`config.mk`:
```
export PLATFORM = ihp-sg13g2
export DESIGN_NAME = pe_col_drain
export DESIGN_NICKNAME = d
export VERILOG_FILES = /design/src/rtl/pe_col_drain.sv
export SDC_FILE = /design/constraint.sdc
export NUM_CORES = 1
export LEC_CHECK = 0
export BUFFER_PORTS_ARGS = -buffer_cell sg13g2_buf_2
export CELL_PAD_IN_SITES_DETAIL_PLACEMENT = 1
export CELL_PAD_IN_SITES_GLOBAL_PLACEMENT = 1
export CORE_MARGIN = 20
export CORE_UTILIZATION = 46
export DETAILED_ROUTE_END_ITERATION = 6
export GPL_TIMING_DRIVEN = 0
export PLACE_DENSITY_LB_ADDON = 0.3
export SLEW_MARGIN = 20
export SYNTH_ARGS = -nofsm -noshare
export SYNTH_HDL_FRONTEND = slang
export SYNTH_SLANG_ARGS = --single-unit
```
`constraint.sdc`:
```
create_clock -name clk -period 2.4 [get_ports clk]
set_input_delay 0.12 -clock clk [delete_from_list [all_inputs] [get_ports clk]]
set_output_delay 0.12 -clock clk [all_outputs]
set_load 0.05 [all_outputs]
```
`src/rtl/pe_col_drain.sv`:
```
// Column drain below the last PE row: accumulates K-pass partial sums, requantizes to
// signed OUT_WIDTH (round, shift, saturate) and queues results. Optional ReLU: PE_COL_DRAIN_RELU_EN.
module pe_col_drain #(
    parameter int IN_WIDTH   = 24,
    parameter int ACC_WIDTH  = 32,
    parameter int OUT_WIDTH  = 8,
    parameter int PASS_WIDTH = 4,
    parameter int FIFO_DEPTH = 8
) (
    input  logic                            clk,
    input  logic                            rst,
    input  logic                            i_cfg_vld,
    input  logic [PASS_WIDTH-1:0]           i_cfg_num_pass,
    input  logic [4:0]                      i_cfg_shift,
    input  logic                            i_vld,
    input  logic [IN_WIDTH-1:0]             i_data,
    output logic                            o_vld,
    output logic [OUT_WIDTH-1:0]            o_data,
    input  logic                            i_rdy,
    output logic [$clog2(FIFO_DEPTH):0]     o_fifo_cnt,
    output logic                            o_busy,
    output logic                            o_ovf
);
    localparam int PTR_W = $clog2(FIFO_DEPTH);
    localparam int CNT_W = PTR_W + 1;
    localparam int R_W   = ACC_WIDTH + 1;
    localparam logic signed [R_W-1:0] SAT_MAX = R_W'((1 << (OUT_WIDTH-1)) - 1);
    localparam logic signed [R_W-1:0] SAT_MIN = ~SAT_MAX;

    // configuration
    logic [PASS_WIDTH-1:0] num_pass_q, num_pass_d;
    logic [4:0]            shift_q, shift_d;

    // S0 accumulate
    logic [PASS_WIDTH-1:0]        pass_cnt_q, pass_cnt_d;
    logic signed [ACC_WIDTH-1:0]  acc_q, acc_d;
    logic signed [ACC_WIDTH-1:0]  in_ext;
    logic                         pass_last;
    logic                         s1_vld_q, s1_vld_d;

    // S1 round/shift
    logic signed [R_W-1:0] acc_ext, rnd, rsum, r_d;
    logic signed [R_W-1:0] s2_r_q;
    logic                  s2_vld_q, s2_vld_d;

    // S2 saturate, registered as the FIFO write request
    logic [OUT_WIDTH-1:0]  sat_d;
    logic [OUT_WIDTH-1:0]  wr_data_q;
    logic                  wr_vld_q, wr_vld_d;

    // result FIFO
    logic [OUT_WIDTH-1:0]  mem_q [FIFO_DEPTH];
    logic [PTR_W-1:0]      rd_ptr_q, rd_ptr_d, wr_ptr_q, wr_ptr_d;
    logic [CNT_W-1:0]      cnt_q, cnt_d;
    logic                  ovf_q, ovf_d;
    logic                  full, push, pop;

    assign in_ext    = ACC_WIDTH'($signed(i_data));
    assign pass_last = (pass_cnt_q == num_pass_q - PASS_WIDTH'(1));

    assign o_busy     = (pass_cnt_q != '0) | s1_vld_q | s2_vld_q;
    assign o_vld      = (cnt_q != '0);
    assign o_data     = o_vld ? mem_q[rd_ptr_q] : '0;
    assign o_fifo_cnt = cnt_q;
    assign o_ovf      = ovf_q;

    always_comb begin
        num_pass_d = num_pass_q;
        shift_d    = shift_q;
        if (i_cfg_vld && !o_busy) begin
            num_pass_d = (i_cfg_num_pass == '0) ? PASS_WIDTH'(1) : i_cfg_num_pass;
            shift_d    = i_cfg_shift;
        end
    end

    always_comb begin
        pass_cnt_d = pass_cnt_q;
        acc_d      = acc_q;
        s1_vld_d   = 1'b0;
        if (i_vld) begin
            acc_d = (pass_cnt_q == '0) ? in_ext : acc_q + in_ext;
            if (pass_last) begin
                pass_cnt_d = '0;
                s1_vld_d   = 1'b1;
            end else begin
                pass_cnt_d = pass_cnt_q + PASS_WIDTH'(1);
            end
        end
    end

    // One extra bit of headroom so adding the rounding constant cannot wrap.
    always_comb begin
        acc_ext  = R_W'(acc_q);
        rnd      = '0;
        if (shift_q != '0)
            rnd = R_W'(1) << (shift_q - 5'd1);
        rsum     = acc_ext + rnd;
        r_d      = (shift_q == '0) ? acc_ext : (rsum >>> shift_q);
        s2_vld_d = s1_vld_q;
    end

    always_comb begin
`ifdef PE_COL_DRAIN_RELU_EN
        if (s2_r_q < 0)
            sat_d = '0;
        else if (s2_r_q > SAT_MAX)
            sat_d = SAT_MAX[OUT_WIDTH-1:0];
        else
            sat_d = s2_r_q[OUT_WIDTH-1:0];
`else
        if (s2_r_q > SAT_MAX)
            sat_d = SAT_MAX[OUT_WIDTH-1:0];
        else if (s2_r_q < SAT_MIN)
            sat_d = SAT_MIN[OUT_WIDTH-1:0];
        else
            sat_d = s2_r_q[OUT_WIDTH-1:0];
`endif
        wr_vld_d = s2_vld_q;
    end

    // A write into a full FIFO survives only if the head leaves in the same cycle.
    always_comb begin
        full     = (cnt_q == CNT_W'(FIFO_DEPTH));
        pop      = o_vld & i_rdy;
        push     = wr_vld_q & (~full | pop);
        ovf_d    = ovf_q | (wr_vld_q & full & ~pop);
        rd_ptr_d = pop  ? rd_ptr_q + PTR_W'(1) : rd_ptr_q;
        wr_ptr_d = push ? wr_ptr_q + PTR_W'(1) : wr_ptr_q;
        cnt_d    = cnt_q;
        if (push && !pop)
            cnt_d = cnt_q + CNT_W'(1);
        else if (pop && !push)
            cnt_d = cnt_q - CNT_W'(1);
    end

    always_ff @(posedge clk) begin
        if (rst) begin
            num_pass_q <= PASS_WIDTH'(1);
            shift_q    <= '0;
            pass_cnt_q <= '0;
            acc_q      <= '0;
            s1_vld_q   <= 1'b0;
            s2_r_q     <= '0;
            s2_vld_q   <= 1'b0;
            wr_data_q  <= '0;
            wr_vld_q   <= 1'b0;
            rd_ptr_q   <= '0;
            wr_ptr_q   <= '0;
            cnt_q      <= '0;
            ovf_q      <= 1'b0;
        end else begin
            num_pass_q <= num_pass_d;
            shift_q    <= shift_d;
            pass_cnt_q <= pass_cnt_d;
            acc_q      <= acc_d;
            s1_vld_q   <= s1_vld_d;
            s2_r_q     <= r_d;
            s2_vld_q   <= s2_vld_d;
            wr_data_q  <= sat_d;
            wr_vld_q   <= wr_vld_d;
            rd_ptr_q   <= rd_ptr_d;
            wr_ptr_q   <= wr_ptr_d;
            cnt_q      <= cnt_d;
            ovf_q      <= ovf_d;
        end
    end

    // Storage needs no reset: o_data is masked while the FIFO is empty.
    always_ff @(posedge clk) begin
        if (!rst && push)
            mem_q[wr_ptr_q] <= wr_data_q;
    end

endmodule

```
==> results of run 1 <==
-- final timing paths --
kind                            from                    end  slack, ns  cells past startpoint
max          shift_q[3]$_SDFFE_PP0P_   s2_r_q[3]$_SDFF_PP0_      -0.73                     22
min                        i_data[3]  acc_q[3]$_SDFFE_PP0P_       0.04                      5
max reg2reg  shift_q[3]$_SDFFE_PP0P_   s2_r_q[3]$_SDFF_PP0_      -0.73                     22
min reg2reg      s1_vld_q$_SDFF_PP0_    s2_vld_q$_SDFF_PP0_       0.27                      1
-- layout by cell type, fill, tap and decap left out, types with 31 or more instances in the layout --
cell type	count
mux2_1	115
a221oi_1	51
nand2_1	152
nand3_1	100
dfrbpq_1	157
buf_1	450
tiehi	166
nand4_1	40
and2_1	50
mux4_1	32
a21o_1	42
nor3_1	70
a21oi_2	31
buf_4	33
nand2b_1	41
a22oi_1	55
buf_8	87
buf_16	33
a21oi_1	131
nor2_1	167
buf_2	120
inv_1	84
o21ai_1	176
xnor2_1	39
-- registers in the layout (all words and copies together), names as in the netlist, named ones only --
name / cells
acc_q: 32
mem_q: 64
num_pass_q: 4
o_fifo_cnt: 4
o_ovf: 1
pass_cnt_q: 4
rd_ptr_q: 3
s1_vld_q: 1
s2_r_q: 32
s2_vld_q: 1
shift_q: 5
wr_data_q: 8
wr_ptr_q: 3
wr_vld_q: 1
-- stage by stage --
stage / setup TNS, ns / setup slack (ns) / hold slack, ns / instance area [µm²] / std cells
after global placement: -14.94 / -0.6129 / 0.2637 / 29070 / 2232
after detailed placement: -56.33 / -1.874 / 0.2677 / 30000 / 2360
after global routing: -24.66 / -0.8473 / 0.01624 / 35270 / 2666
after CTS: -10.57 / -0.3866 / 0.004143 / 34480 / 2612
after floorplan: 0 / 0.02738 / 0.2258 / 28820 / 2205
final: -19.71 / -0.7296 / 0.03785 / 35270 / 2666
-- where the power goes --
group / switching, W / total, W / internal [W]
combinational: 0.00185 / 0.00312 / 0.00127
clock: 0.00104 / 0.00303 / 0.00199
sequential: 0.0000763 / 0.00413 / 0.00406
total: 0.00296 / 0.0103 / 0.00732
-- layout make-up --
type	instances	share of cell area (%)
multi-input cells	1509	47.76
flip-flops and latches	166	23.11
repair buffers	439	12.70
plain buffers	245	7.270
clock buffers	49	4.265
tie cells	166	3.416
inverters	86	1.389
clock inverters	6	0.09261
-- per-layer routing --
layer	up-vias	share of wire [%]	wire length [µm]	track usage (%)
Metal1	8387	-	-	-
Metal4	86	16	16290	4.049
Metal5	-	0.59	602	0
Metal3	1648	39	40160	22.32
Metal2	9174	45	45790	37.65
-- critical path, stage by stage (launching register included) --
cell      delay [ns]
dfrbpq_1        0.18
buf_8           0.09
buf_1           0.08
nor2_2          0.13
buf_8           0.12
nand4_1         0.14
buf_1           0.12
buf_1           0.10
buf_1           0.08
buf_1           0.07
buf_1           0.08
nand2_1         0.05
a221oi_1        0.08
or4_1           0.26
buf_8           0.10
a221oi_1        0.23
xnor2_1         0.22
xnor2_1         0.14
mux2_1          0.16
mux4_1          0.22
o21ai_1         0.15
buf_2           0.14
a21oi_2         0.06
-- cell families (layout without fill, tap and decap cells) --
family | Yosys count | in the layout | synth area share (%)
flip-flops | 166 | 166 | 29.45
AO/OA/AOI/OAI | 490 | 490 | 18.18
other | 1 | 166 | 0.02628
multiplexers | 150 | 150 | 12.17
XOR/XNOR | 50 | 50 | 2.628
AND/OR/NAND/NOR | 819 | 819 | 26.32
buffers and inverters | 364 | 825 | 11.23
-- what timing repair did --
item | 4_1_cts | 5_1_grt
pin swaps | 127 | 112
gates resized for setup | 237 | 104
endpoints found under the hold margin | 10 | 0
setup endpoints to repair | 51 | 52
hold buffers | 10 | 0
setup buffers | 224 | 87
==> metrics.md, run 1 <==
| Metric | Value |
|---|---|
| Status | `finished with violations` |
| Failing checks | `fanout limit, setup timing` |
| CTS H-tree depth | `5` |
| Post-synthesis sequential area ratio | `29.45%` |
| GRT overflow | `0` |
| RSZ-0062 raised after global routing | `yes` |
| Chip width | `285.0 µm` |
| Synth top area cells | `dfrbpq_1, mux2_1, o21ai_1` |
| DP HPWL | `70.13 mm` |
| Worst Setup Path Type | `flip-flop to flip-flop` |
| Yosys reg bits | `166` |
| Leakage | `1406 nW` |
| Top cell type's share of synthesized area | `29.45%` |
| Vias/cell | `7.237` |
| Synth-to-Final Area Change | `27.69%` |
| Initial antenna violation count | `0` |
| Prevailing post-synth register cell | `dfrbpq_1` |
| Worst EP arrival | `3.38 ns` |
| Crit start category | `flip-flop` |
| Slew HR | `82.06%` |
| Pwr dens | `291.4 nW/µm²` |
| CTS tree | `built` |
| Vias | `19.30k` |
| Min Tclk post-route | `3.130 ns` |
| Measured slew at the worst slew-check pin | `0.4499 ns` |
| Fmax | `0.3195 GHz` |
| CTS Buf Count | `49` |
| Pin count of the biggest net entering global routing | `17` |
| Synth area leader | `dfrbpq_1` |
| Vias in the first global route | `18.11k` |
| I/O pins | `53` |
| Setup crit end kind | `flip-flop` |
| Clock Root Buffer | `buf_8` |
| Cell with the most instances after synthesis | `buf_1` |
| Number of inserted diodes | `0` |
| Clock Latency Late Sink | `0.39 ns` |
| Synthesized area | `27620 µm²` |
| First-pass GRT wire length | `142.0 mm` |
| Final Max Slew Viols | `0` |
| Fill cells | `4249` |
| Routed wire length | `102.8 mm` |
| Max-cap violations | `0` |
| Gate Count Post-Synth | `2040` |
| IR drop worst, VDD | `8.558 mV` |
| Post-route setup slack | `-0.7296 ns` |
| NumNets Final | `2700` |
| Area of the multi-input gates | `16840 µm²` |
| Clock transition at path regs | `0.03 ns` |
| DRT iter0 DRCs | `2022` |
| Share of cells above drive strength 1 | `15.27%` |
| Design Power | `0.01028 W` |
| Die ar. | `81240 µm²` |
| Drt first pass iters | `5` |
| Tap Count | `0` |
| Register area | `8148 µm²` |
| Sink Count | `166` |
| Initial Util | `46.64%` |
| CP Max Fanout | `6` |
| Avg Cell Area, Syn | `13.54 µm²` |
| Yosys warns | `1` |
| Port Buf Inserts | `27` |
| Final core occ | `59.55%` |
| Rows | `64` |
| Hold Fails Final Rpt | `0` |
| WP data required | `2.66 ns` |
| Die height | `285.0 µm` |
| Max-fanout violation count | `1` |
| Worst Hold Class | `input pin to flip-flop` |
| Routed len/inst | `38.58 µm` |
| Final worst-path cycle share | `130.4%` |
| Final setup fails | `39` |
| Worst Skew | `0.01685 ns` |
| DR DRC count | `0` |
| Tot GR Track Use | `15.48%` |
| Commonest cells post-synth | `buf_1, nor2_1, o21ai_1` |
| Cell variety after synth | `41` |
| Post-route ant nets | `0` |
| Clock tree buffer depth | `3` |
| Core area | `59220 µm²` |
| Gpl congestion | `0.5530` |
Note: power is estimated with default switching activity, not from simulation.
==> inputs of run 2 (changes only) <==
Settings changed: MAX_ROUTING_LAYER set to Metal4, REMOVE_ABC_BUFFERS set to 1.
==> metrics.md, run 2 (same netlist as run 1, synthesis figures left out) <==
| Metric | Value |
|---|---|
| Pwr dens | `300.9 nW/µm² (+3.3%)` |
| Clock transition at path regs | `0.03 ns (about the same)` |
| Min-delay src | `i_data[0]` |
| Final Max Slew Viols | `0 (unchanged)` |
| Measured slew at the worst slew-check pin | `0.7863 ns (+0.3365 ns)` |
| Most common cell after layout, fill and taps aside | `buf_1` |
| Gpl congestion | `0.5941 (+7.4%)` |
| IR drop worst, VDD | `5.506 mV (-36%)` |
| Fill cells | `4199 (-1.2%)` |
| Worst R2R Start | `shift_q[1]$_SDFFE_PP0P_` |
| I/O pins | `53 (unchanged)` |
| Most flop-heavy register | `mem_q` |
| CP Max Fanout | `8 (+2)` |
| GRT overflow | `0 (unchanged)` |
| Share of cells above drive strength 1 | `13.52% (-1.7 points)` |
| Setup crit end kind | `flip-flop` |
| Die ar. | `81240 µm² (unchanged)` |
| Clock Root Buffer | `buf_8` |
| Sink Count | `166 (unchanged)` |
| CTS H-tree depth | `5 (unchanged)` |
| DR DRC count | `0 (unchanged)` |
| Status | `finished with violations` |
| Min Tclk post-route | `3.247 ns (+0.1179 ns)` |
| First-pass GRT wire length | `123.5 mm (-13%)` |
| DP HPWL | `58.15 mm (-17%)` |
| Synth-to-Final Area Change | `19.34%` |
| CTS tree | `built` |
| CTS Buf Count | `49 (unchanged)` |
| Core area | `59220 µm² (unchanged)` |
| R2R setup slack | `-0.85 ns (-0.12 ns)` |
| Initial antenna violation count | `1 (+1)` |
| Max-cap violations | `0 (unchanged)` |
| Crit path to | `s2_r_q[13]$_SDFF_PP0_` |
| Place WS | `-2.509 ns (-0.6344 ns)` |
| Post-route setup slack | `-0.8475 ns (-0.1179 ns)` |
| Pin count of the biggest net entering global routing | `17 (unchanged)` |
| # placed instances | `2178 (-7.7%)` |
| Vias | `17.67k (-8.4%)` |
| WP data required | `2.60 ns (-0.06 ns)` |
| NumNets Final | `2504 (-7.3%)` |
| Area of the multi-input gates | `16770 µm² (-0.43%)` |
| Clock Latency Late Sink | `0.40 ns (about the same)` |
| Clock tree buffer depth | `3 (unchanged)` |
| Post-route ant nets | `0 (unchanged)` |
| Initial Util | `46.64% (unchanged)` |
| Worst EP arrival | `3.44 ns (+0.06 ns)` |
| Tap Count | `0 (unchanged)` |
| DRT iter0 DRCs | `1675 (-17%)` |
| Final setup fails | `43 (+10%)` |
| Drt first pass iters | `5 (unchanged)` |
| Flip-flop count of the largest register after layout | `64 (unchanged)` |
| Tot GR Track Use | `18.08% (+2.6 points)` |
| FF-to-FF path depth | `20 (-9.1%)` |
| Top flop regs | `mem_q (64), acc_q (32), s2_r_q (32)` |
| Port Buf Inserts | `52 (+93%)` |
| Crit Reg-Reg Endpoint | `s2_r_q[13]$_SDFF_PP0_` |
| Leakage | `1559 nW (+11%)` |
| Die height | `285.0 µm (unchanged)` |
| Chip width | `285.0 µm (unchanged)` |
| Fmax | `0.3079 GHz (-3.6%)` |
| Vias/cell | `7.154 (-1.2%)` |
| Most frequent cells in the layout | `buf_1, o21ai_1, nor2_1` |
| Routed wire length | `87.20 mm (-15%)` |
| Failing checks | `fanout limit, setup timing` |
| RSZ-0062 raised after global routing | `yes` |
| Final cell count without fillers | `2470 (-7.4%)` |
| Final worst-path cycle share | `135.3% (+4.9 points)` |
| Worst Hold Class | `input pin to flip-flop` |
| Routed len/inst | `35.30 µm (-8.5%)` |
| Slew HR | `68.64% (-13 points)` |
| Hold Fails Final Rpt | `0 (unchanged)` |
| Register area | `8147 µm² (about the same)` |
| Max-fanout violation count | `1 (unchanged)` |
| Critical Path Start | `shift_q[1]$_SDFFE_PP0P_` |
| Worst Setup Path Type | `flip-flop to flip-flop` |
| Number of inserted diodes | `0 (unchanged)` |
| Worst Skew | `0.03480 ns (+0.01795 ns)` |
| Rows | `64 (unchanged)` |
| Crit start category | `flip-flop` |
| Vias in the first global route | `16.63k (-8.2%)` |
==> run 2: cell count changes in the layout (fill, tap and decap cells not counted), moves of 4 or more <==
cell,change
nand2_1,+7
buf_4,-13
inv_1,+4
a21oi_1,+12
buf_16,-9
buf_8,-24
a21oi_2,-12
nand2_2,-7
buf_1,-151
==> run 2: what timing repair did <==
item | in CTS | in global routing
endpoints found under the setup margin | 75 | 47
setup buffers | 163 | 80
gates resized for setup | 202 | 60
pin swaps | 99 | 86
hold buffers | 13 | 0
hold endpoints to repair | 11 | 0
==> run 2: through the flow <==
| stage | cell area (µm²) | hold WS [ns] | util [%] | setup TNS (ns) | power (W) |
|---|---|---|---|---|---|
| CTS | 32060 | 0.006385 | 54.14 | -12.54 | 0.009592 |
| floorplan | 26180 | 0.1727 | - | -70.82 | 0.005555 |
| global placement | 26660 | 0.2605 | 45.01 | -225.72 | 0.006130 |
| detailed placement | 28100 | 0.2683 | 47.45 | -98.93 | 0.006299 |
| finish | 32960 | 0.02822 | 55.66 | -23.67 | 0.009917 |
| global route | 32960 | -0.05150 | 55.66 | -27.11 | 0.01027 |
==> run 2: where the power goes <==
group          total [W]  internal, W  switching (W)
combinational    0.00269      0.00108        0.00161
clock            0.00305      0.00199        0.00105
sequential       0.00418      0.00406       0.000126
==> run 2: worst min path at each step <==
stage          depth (start not counted)  slack (ns)                     end
2_1_floorplan                          1        0.17  acc_q[22]$_SDFFE_PP0P_
3_3_place_gp                           1        0.26     s2_vld_q$_SDFF_PP0_
3_5_place_dp                           1        0.27     s2_vld_q$_SDFF_PP0_
4_1_cts                                5       0.006   acc_q[0]$_SDFFE_PP0P_
5_1_grt                                5       -0.05   acc_q[0]$_SDFFE_PP0P_
6_report                               5        0.03   acc_q[0]$_SDFFE_PP0P_
==> run 2: final cells by class <==
type / count / share of cell area, %
multi-input combinational: 1509 / 50.89
sequential: 166 / 24.72
clock inverter: 6 / 0.09909
timing repair buffer: 488 / 14.60
inverter: 86 / 1.475
tie: 166 / 3.655
clock buffer: 49 / 4.563
==> run 2: worst max-delay path, cell delays in order, from the launching register on <==
cell and delay, ns:
dfrbpq_2 0.22, buf_8 0.09, buf_8 0.09, buf_8 0.09
nor2b_2 0.14, buf_8 0.10, a22oi_1 0.08, buf_1 0.10
o21ai_1 0.19, buf_2 0.14, a221oi_1 0.08, buf_2 0.11
or4_1 0.29, buf_8 0.11, a21oi_2 0.12, a221oi_1 0.14
or3_2 0.23, a22oi_1 0.16, nand2_2 0.15, mux2_1 0.17
a221oi_1 0.26
==> run 2: per-layer routing <==
metal	track usage (%)	wire, µm	part of all wire (%)
Metal2	34.01	43740	50
Metal3	18.32	34010	39
Metal4	1.854	9446	11
Metal5	-	0	0
==> inputs of run 3 (changes only) <==
Settings changed: PLACE_DENSITY set to 0.81, PLACE_DENSITY_LB_ADDON 0.3 to unset.
==> metrics.md, run 3 (same netlist as run 1, synthesis figures left out) <==
| Metric | Value |
|---|---|
| DRT iter0 DRCs | `1986 (+19%)` |
| Gpl congestion | `0.5986 (+0.76%)` |
| Die ar. | `81240 µm² (unchanged)` |
| Clock transition at path regs | `0.04 ns (about the same)` |
| Worst EP arrival | `3.47 ns (+0.03 ns)` |
| Worst Hold Class | `input pin to flip-flop` |
| Min Tclk post-route | `3.239 ns (-0.008334 ns)` |
| Clock tree buffer depth | `3 (unchanged)` |
| Core area | `59220 µm² (unchanged)` |
| CTS tree | `built` |
| Metal4 routed WL | `13.89 mm (+47%)` |
| Final worst-path cycle share | `135.0% (-0.35 points)` |
| Most common cell after layout, fill and taps aside | `buf_1` |
| Hold Fails Final Rpt | `0 (unchanged)` |
| Post-route setup slack | `-0.8392 ns (+0.008334 ns)` |
| Most frequent cells in the layout | `buf_1, o21ai_1, nor2_1` |
| DR DRC count | `0 (unchanged)` |
| Status | `finished with violations` |
| Post-route design area | `33390 µm² (+1.3%)` |
| WP data required | `2.63 ns (+0.03 ns)` |
| Tap Count | `0 (unchanged)` |
| Leakage | `1525 nW (-2.2%)` |
| GRT overflow | `0 (unchanged)` |
| Pwr dens | `304.3 nW/µm² (+1.1%)` |
| Slew HR | `70.33% (+1.7 points)` |
| # placed instances | `2179 (+0.046%)` |
| Placed Area | `28110 µm² (about the same)` |
| Routed wl Metal3 | `36.49 mm (+7.3%)` |
| IR drop worst, VDD | `9.304 mV (+69%)` |
| I/O pins | `53 (unchanged)` |
| Fmax | `0.3087 GHz (+0.26%)` |
| CTS H-tree depth | `5 (unchanged)` |
| Rows | `64 (unchanged)` |
| Failing checks | `fanout limit, setup timing` |
| Drt first pass iters | `5 (unchanged)` |
| Initial antenna violation count | `1 (unchanged)` |
| Vias | `18.61k (+5.3%)` |
| Measured slew at the worst slew-check pin | `0.7439 ns (-0.04240 ns)` |
| Routed wire length | `95.44 mm (+9.5%)` |
| Number of inserted diodes | `0 (unchanged)` |
| Tot GR Track Use | `19.19% (+1.1 points)` |
| Worst Setup Path Type | `flip-flop to flip-flop` |
| Flip-flop count of the largest register after layout | `64 (unchanged)` |
| Synth-to-Final Area Change | `20.89%` |
| Setup TNS | `-22.89 ns (+0.7788 ns)` |
| Top flop regs | `mem_q (64), acc_q (32), s2_r_q (32)` |
| Pin count of the biggest net entering global routing | `17 (unchanged)` |
| First-pass GRT wire length | `130.5 mm (+5.7%)` |
| Crit start category | `flip-flop` |
| Share of cells above drive strength 1 | `14.30% (+0.77 points)` |
| Wire length on Metal2 | `45.07 mm (+3.0%)` |
| Clock Root Buffer | `buf_8` |
| Vias in the first global route | `17.19k (+3.4%)` |
| Chip width | `285.0 µm (unchanged)` |
| Routed len/inst | `38.22 µm (+8.3%)` |
| Post-route ant nets | `0 (unchanged)` |
| Max-fanout violation count | `1 (unchanged)` |
| Port Buf Inserts | `52 (unchanged)` |
| Die height | `285.0 µm (unchanged)` |
| Final setup fails | `42 (-2.3%)` |
| Vias/cell | `7.455 (+4.2%)` |
| Worst Skew | `0.01943 ns (-0.01537 ns)` |
| Max-cap violations | `0 (unchanged)` |
| Clock Latency Late Sink | `0.40 ns (about the same)` |
| NumNets Final | `2531 (+1.1%)` |
| Sink Count | `166 (unchanged)` |
| Most flop-heavy register | `mem_q` |
| Final Max Slew Viols | `0 (unchanged)` |
| Setup crit end kind | `flip-flop` |
| RSZ-0062 raised after global routing | `yes` |
| CP Max Fanout | `8 (unchanged)` |
| DP HPWL | `58.15 mm (about the same)` |
| Initial Util | `46.64% (unchanged)` |
| CTS Buf Count | `49 (unchanged)` |
| Final cell count without fillers | `2497 (+1.1%)` |
[run 3: cell types whose count changed in the layout (fill, tap and decap cells not counted), moves of 3 or more]
| cell | change |
|---|---|
| a21o_1 | -3 |
| a21o_2 | +3 |
| a21oi_2 | +7 |
| buf_4 | +5 |
| buf_1 | +19 |
| buf_8 | +11 |
| buf_2 | -7 |
| a21oi_1 | -7 |
[run 3: final cells by class]
| class | count | area, µm² |
|---|---|---|
| Sequential cell | 166 | 8150 |
| Inverter | 86 | 502.6 |
| Multi-Input combinational cell | 1509 | 16820 |
| Clock inverter | 6 | 32.66 |
| Timing Repair Buffer | 515 | 5175 |
| Clock buffer | 49 | 1504 |
| Tie cell | 166 | 1205 |
| Fill cell | 4194 | 25830 |
[run 3: critical path: stages, from the launching register on]
cell	delay, ns
dfrbpq_2	0.22
buf_8	0.10
buf_1	0.10
buf_4	0.15
buf_8	0.11
nor2b_2	0.14
buf_4	0.15
a22oi_1	0.10
inv_1	0.06
a221oi_1	0.07
buf_2	0.12
buf_1	0.14
nor4_2	0.26
nor3_1	0.13
nor4_1	0.28
nand2_1	0.24
xnor2_1	0.16
o21ai_1	0.18
a21o_2	0.19
nand4_1	0.16
[run 3: what timing repair did]
| action | in CTS | in global routing |
|---|---|---|
| endpoints found under the hold margin | 12 | 0 |
| setup buffers | 180 | 92 |
| pin swaps | 103 | 87 |
| gates resized for setup | 227 | 79 |
| hold buffers | 13 | 0 |
| endpoints found under the setup margin | 52 | 68 |
[run 3: power by group]
group,switching (W),internal [W]
registers,0.000123,0.00406
clock network,0.00111,0.00199
logic,0.00173,0.00114
[run 3: per-stage QoR]
stage / utilization [%] / setup slack [ns] / hold WS [ns] / total power (W)
global route: 56.38 / -0.8995 / 0.01712 / 0.01045
CTS: 54.58 / -0.4443 / 0.02704 / 0.009674
detailed placement: 47.46 / -2.183 / 0.2648 / 0.006292
finish: 56.38 / -0.8392 / 0.05982 / 0.01016
global placement: 45.01 / -3.980 / 0.2604 / 0.006118
floorplan: - / -1.877 / 0.1727 / 0.005555
[run 3: metal layers]
layer | part of all wire, % | vias up | track usage (%)
Metal1 | - | 8042 | -
Metal5 | 0 | - | -
Metal3 | 38 | 1668 | 19.16
Metal2 | 47 | 8904 | 35.68
Metal4 | 15 | 0 | 2.728
[run 3: path summary, 6_finish.rpt]
kind,cells past startpoint,end,start,slack (ns)
setup / recovery,19,s2_r_q[7]$_SDFF_PP0_,shift_q[0]$_SDFFE_PP0P_,-0.84
hold / removal,5,acc_q[12]$_SDFFE_PP0P_,i_data[12],0.06
setup reg to reg,19,s2_r_q[7]$_SDFF_PP0_,shift_q[0]$_SDFFE_PP0P_,-0.84
hold reg to reg,2,wr_data_q[5]$_SDFF_PP0_,s2_r_q[5]$_SDFF_PP0_,0.27
